<file path="config.mk">
export PLATFORM = ihp-sg13g2
export DESIGN_NAME = pipelined_adder
export DESIGN_NICKNAME = d
export VERILOG_FILES = /design/src/rtl/pipelined_adder.sv
export SDC_FILE = /design/constraint.sdc
export NUM_CORES = 1
export LEC_CHECK = 0
export ABC_CLOCK_PERIOD_IN_PS = 1500
export BUFFER_PORTS_ARGS = -buffer_cell sg13g2_buf_4
export CORE_ASPECT_RATIO = 0.8
export CORE_UTILIZATION = 59
export DETAILED_ROUTE_END_ITERATION = 7
export PLACE_DENSITY = 0.92
export SETUP_SLACK_MARGIN = 0.3
export SKIP_CTS_REPAIR_TIMING = 1
export SLEW_MARGIN = 40
export SYNTH_ARGS = -nofsm -noshare
export SYNTH_HDL_FRONTEND = slang
export SYNTH_SLANG_ARGS = --single-unit
</file>
<file path="constraint.sdc">
create_clock -name clk -period 1.5 [get_ports clk]
set_input_delay 0.375 -clock clk [delete_from_list [all_inputs] [get_ports clk]]
set_output_delay 0.375 -clock clk [all_outputs]
set_load 0.1 [all_outputs]
</file>
<file path="src/rtl/pipelined_adder.sv">
// pipelined_adder: N-bit add/sub split into STAGES carry slices with valid/ready flow control.
module pipelined_adder #(
  parameter int N = 32,
  parameter int STAGES = 4
) (
  input  logic         clk,
  input  logic         rst_n,
  input  logic         in_valid,
  output logic         in_ready,
  input  logic [N-1:0] a,
  input  logic [N-1:0] b,
  input  logic         cin,
  input  logic         sub,
  output logic         out_valid,
  input  logic         out_ready,
  output logic [N-1:0] sum,
  output logic         cout,
  output logic         ovf
);
  localparam int W = N / STAGES;
  logic [STAGES:0] v_q, v_d, c_q, c_d;
  logic [N-1:0] a_q [STAGES];
  logic [N-1:0] a_d [STAGES];
  logic [N-1:0] b_q [STAGES];
  logic [N-1:0] b_d [STAGES];
  logic [N-1:0] s_q [STAGES];
  logic [N-1:0] s_d [STAGES];
  logic ovf_q, ovf_d, advance;
  logic [W:0] sl;
  always_comb begin
    advance = !v_q[STAGES] || out_ready;
    v_d = v_q;
    c_d = c_q;
    a_d = a_q;
    b_d = b_q;
    s_d = s_q;
    ovf_d = ovf_q;
    sl = '0;
    if (advance) begin
      v_d = {v_q[STAGES-1:0], in_valid};
      c_d[0] = cin;
      a_d[0] = a;
      b_d[0] = sub ? ~b : b;
      // Operand ranks carry the full word; slice k only consumes its own bits.
      for (int k = 0; k < STAGES; k++) begin
        sl = {1'b0, a_q[k][k*W +: W]} + {1'b0, b_q[k][k*W +: W]} + {{W{1'b0}}, c_q[k]};
        s_d[k] = (k == 0) ? '0 : s_q[(k == 0) ? 0 : k - 1];
        s_d[k][k*W +: W] = sl[W-1:0];
        c_d[k+1] = sl[W];
      end
      for (int k = 1; k < STAGES; k++) begin
        a_d[k] = a_q[k-1];
        b_d[k] = b_q[k-1];
      end
      ovf_d = sl[W] ^ sl[W-1] ^ a_q[STAGES-1][N-1] ^ b_q[STAGES-1][N-1];
    end
  end
  always_ff @(posedge clk) begin
    if (!rst_n) begin
      v_q <= '0;
      c_q <= '0;
      a_q <= '{default: '0};
      b_q <= '{default: '0};
      s_q <= '{default: '0};
      ovf_q <= 1'b0;
    end else begin
      v_q <= v_d;
      c_q <= c_d;
      a_q <= a_d;
      b_q <= b_d;
      s_q <= s_d;
      ovf_q <= ovf_d;
    end
  end
  assign in_ready = advance;
  assign out_valid = v_q[STAGES];
  assign sum = s_q[STAGES-1];
  assign cout = c_q[STAGES];
  assign ovf = ovf_q;
endmodule

</file>
# Word level (Yosys, flattened, before mapping)
# Cells that the tools add are included.
[word_totals] word_cells=30 register_bits=347 input_bits=70 out_inout_bits=36
[op_classes] bitwise=4 muxes=1 n_reduce_logical=2 addsub=8
[op_table] cell="$add A8 B8 Y9" count=4
[op_table] cell="$add A9 B1 Y9" count=4
[op_table] cell="$mux W32" count=1
[op_table] cell="$not A32 Y32" count=1
[op_table] cell="$xor A1 B1 Y1" count=3
[op_table] cell="$logic_not A1 Y1" count=1
[op_table] cell="$logic_or A1 B1 Y1" count=1

# Depth between registers and ports, before layout
[logic_depth] ltp_word=5 ltp_mapped=8 mapped_depth_nobuf=7

# Worst setup path after synthesis
# No wires, ideal clock.
[synth_path] kind="register to output" from="reg v_q[4]" to="out in_ready" n_path_buf=3 path_stages_with_launch=6 path_slack_ps=-163 t_required_ps=1125 arrival_time_ps=1288 path_cell_list="dfrbpq_1 > nor2b_1 > inv_1 > buf_2 > buf_1 > buf_1"
[synth_between] elab_chain_len=2
[synth_rtl] item="start: declaration" line="21" rtl="logic [STAGES:0] v_q, v_d, c_q, c_d;"
[synth_rtl] item="start signal: assignment" line="67" rtl="v_q <= v_d;"
[synth_rtl] item="$logic_not A1 Y1" line="31" rtl="advance = !v_q[STAGES] || out_ready;"
[synth_rtl] item="$logic_or A1 B1 Y1" line="31"
[synth_rtl] item="end: declaration" line="9" rtl="output logic in_ready,"
# No other way between the ends.

# Worst setup path after layout
[layout_path] from="reg a_q[49] in the netlist's numbering" to="reg s_q[54] in the netlist's numbering"
[layout_between] elab_chain_len=2
[layout_rtl] item="start: declaration" line="22" rtl="logic [N-1:0] a_q [STAGES];"
[layout_rtl] item="start signal: assignment" line="62" rtl="a_q <= '{default: '0};"
[layout_rtl] item="start signal: assignment" line="69" rtl="a_q <= a_d;"
[layout_rtl] item="$add A8 B8 Y9" line="46" rtl="sl = {1'b0, a_q[k][k*W +: W]} + {1'b0, b_q[k][k*W +: W]} + {{W{1'b0}}, c_q[k]};"
[layout_rtl] item="$add A9 B1 Y9" line="46"
[layout_rtl] item="end signal: assignment" line="64" rtl="s_q <= '{default: '0};"
[layout_rtl] item="end signal: assignment" line="71" rtl="s_q <= s_d;"
[layout_rtl] item="end: declaration" line="26" rtl="logic [N-1:0] s_q [STAGES];"
# No other way between the ends.
# A chain may end at the register's enable or synchronous reset.

==> flow_summary_export.csv <==
group,metric,value,unit
status,status,"finished with violations",
status,violations,"setup timing",
final_layout,fillers,1295,
clock_network,cts_tree,"done",
routing,drt-total-wl,55.4,mm
routing,vias,12000,
synthesis,netlist_top_cells_count,"nand2_1 (408), dfrbpq_1 (251), a21oi_1 (210)",
final_layout,stdcell_count,1864,
sta,max_freq,661,MHz
final_layout,multi_input_area,0.00900,mm^2
placed_design,place_area,0.0258,mm^2
worst_setup_path,arrival,1670,ps
sta,holdWs,258,ps
grt,grt_use_total,11.1,%
worst_setup_path,worstSetupEndpointType,"register",
grt,grt_pass1_wl,69.3,mm
synthesis,synthCells,1382,
power_and_ir_drop,ir_drop,8.20,mV
grt,first_global_vias,10500,
routing,drt-metal2-wl,26.6,mm
synthesis,synthesis.area,0.0222,mm^2
power_and_ir_drop,power_density,569,mW/mm^2
sta,finalCriticalPeriod,1510,ps
clock_network,numCtsBuffers,41,
routing,wl_per_cell,29.7,um
routing,dr.pass1.iters,5,
sta,setup-violations-final,1,
floorplan,io_pins,106,
sta,skew,13.1,ps
routing,drt_iter0_drc,1112,
synthesis,synth_area_leaders,"dfrbpq_1 (55%), nand2_1 (13%), a21oi_1 (8.6%), buf_1 (3.8%), nor2_1 (3.7%)",
floorplan,initial_core_util,60.3,%
final_layout,ff_latch_area,0.0123,mm^2
synthesis,ys_ff_latch,251,
synthesis,synth.most_common_cell,"nand2_1",
placed_design,dp_cells,1771,
power_and_ir_drop,leakage,0.761,uW
floorplan,taps,0,
clock_network,path_clk_slew,30,ps
worst_setup_path,cp-start-kind,"register",
worst_setup_path,crit_path_max_fanout,4,
final_layout,final_area,0.0285,mm^2
floorplan,core,0.0367,mm^2
synthesis,ys_types,34,
final_layout,post_route_cells_drive_above_1_share,16.3,%
grt,antenna_found_initial,0,
synthesis,synth.top_cell.area_share,55.5,%
floorplan,die_area,0.0525,mm^2
floorplan,die_x,252,um
clock_network,cts.sinks,251,
routing,metal4WireLength,7.47,mm
placed_design,routabilityCongestion,0.497,
synthesis,synth_top_area_cell,"dfrbpq_1",
sta,hold_viol,0,
synthesis,synthFlopType,"dfrbpq_1",
grt,globalRouteOverflowTotal,0,
floorplan,rows,45,
synthesis,syn_avg_cell_area,16.0,um^2
placed_design,port_buffers,105,
worst_hold_path,min_path_type,"in2reg",
sta,maxSlewViolCount,0,
routing,ant_nets,0,
sta,rsz0062_at_grt,"true",
sta,drv_fanout,0,
clock_network,cts_max_path_buffers,3,
placed_design,dp.final_hpwl,30.7,mm
clock_network,clockRootBuffer,"buf_8",
routing,viasPerCell,6.42,
sta,slew_headroom,88.5,%
routing,drc_errors,0,
sta,setup_ws,-12.6,ps
routing,wl_metal3,21.2,mm
sta,worst_slew_pin_slew,290,ps
worst_setup_path,critical_path_required,1650,ps
final_layout,area_growth,28.5,%
final_layout,antenna_cells,0,
worst_setup_path,path_class,"reg2reg",
clock_network,clk_latency,300,ps
synthesis,ys_warn_count,1,
floorplan,fp.dieH,208,um
final_layout,nets,1935,
synthesis,seq_area_frac_synth,55.5,%
sta,tns,-12.6,ps
grt,grt_start_max_net_pins,9,
sta,fin_crit_sh,101,%
clock_network,htreeDepth,3,
final_layout,post-route-util,77.5,%
flow_run,max_cap_violations,0,
[sequential cells by signal (all words and copies together), names as in the netlist]
signal and count:
a_q 80, c_q 5, b_q 80, ovf 1, sum 32, s_q 48
v_q 5
[power breakdown]
group	internal (uW)	switching, uW
Sequential	9440	171
Clock	3630	2020
Combinational	359	588
[per-layer routing]
metal,up-vias,global-route usage [%],part of all wire (%)
Metal2,5544,28.3,48
Metal1,5411,-,-
Metal4,27,0.911,13
Metal3,987,16.4,38
Metal5,-,0.00668,0.31
[worst max-delay path, stage by stage, from the launching register on]
cell and delay [ps]:
dfrbpq_2 200, and2_2 120, a221oi_1 190, a221oi_1 210, buf_2 140, a221oi_1 130, nor2_2 110, and3_1 140
nor3_2 120
[final timing paths]
check	from	end	slack [ps]	cells past startpoint
min	a[3]	a_q[99]	260	3
max	a_q[49]	s_q[54]	-10	8
max reg2reg	a_q[49]	s_q[54]	-10	8
min reg2reg	s_q[36]	s_q[36]	290	2
[layout by cell type (no fill, tap or decap), drive strengths merged, types with 4 or more instances in the layout]
cell and instances:
inv 12, and2 5, or2 5, nand3 10, xnor2 42, nor4 9
dfrbpq 251, nor2 116, a22oi 6, buf 364, a21oi 214, a21o 4
o21ai 33, nand2 408, nor3 61, a221oi 10, xor2 46, tiehi 251
[through the flow]
stage                     setup slack (ps)  total power, uW
after floorplan                        249            10200
after global placement                99.0            10400
after detailed placement              -260            10400
after CTS                             -157            16000
after global routing                 -62.4            16500
final                                -12.6            16200
[cell type report]
| type | count | area share, % |
|---|---|---|
| Timing Repair Buffer | 322 | 12.4 |
| Clock buffer | 42 | 6.00 |
| Multi-Input combinational cell | 986 | 31.6 |
| Sequential cell | 251 | 43.3 |
| Inverter | 12 | 0.242 |
| Tie cell | 251 | 6.40 |
[cells by family (layout without fill, tap and decap cells)]
group	count (synthesis)	after routing	share of synthesized area (%)
and+or+nand+nor	629	629	22.0
AOI/OAI and AO/OA	267	267	11.4
DFF	251	251	55.5
buffers and inverters	144	376	5.19
xor gates and xnor gates	88	88	5.76
muxes	2	2	0.164
other	1	251	0.0327
No activity file was read; power rests on OpenSTA's default activity.
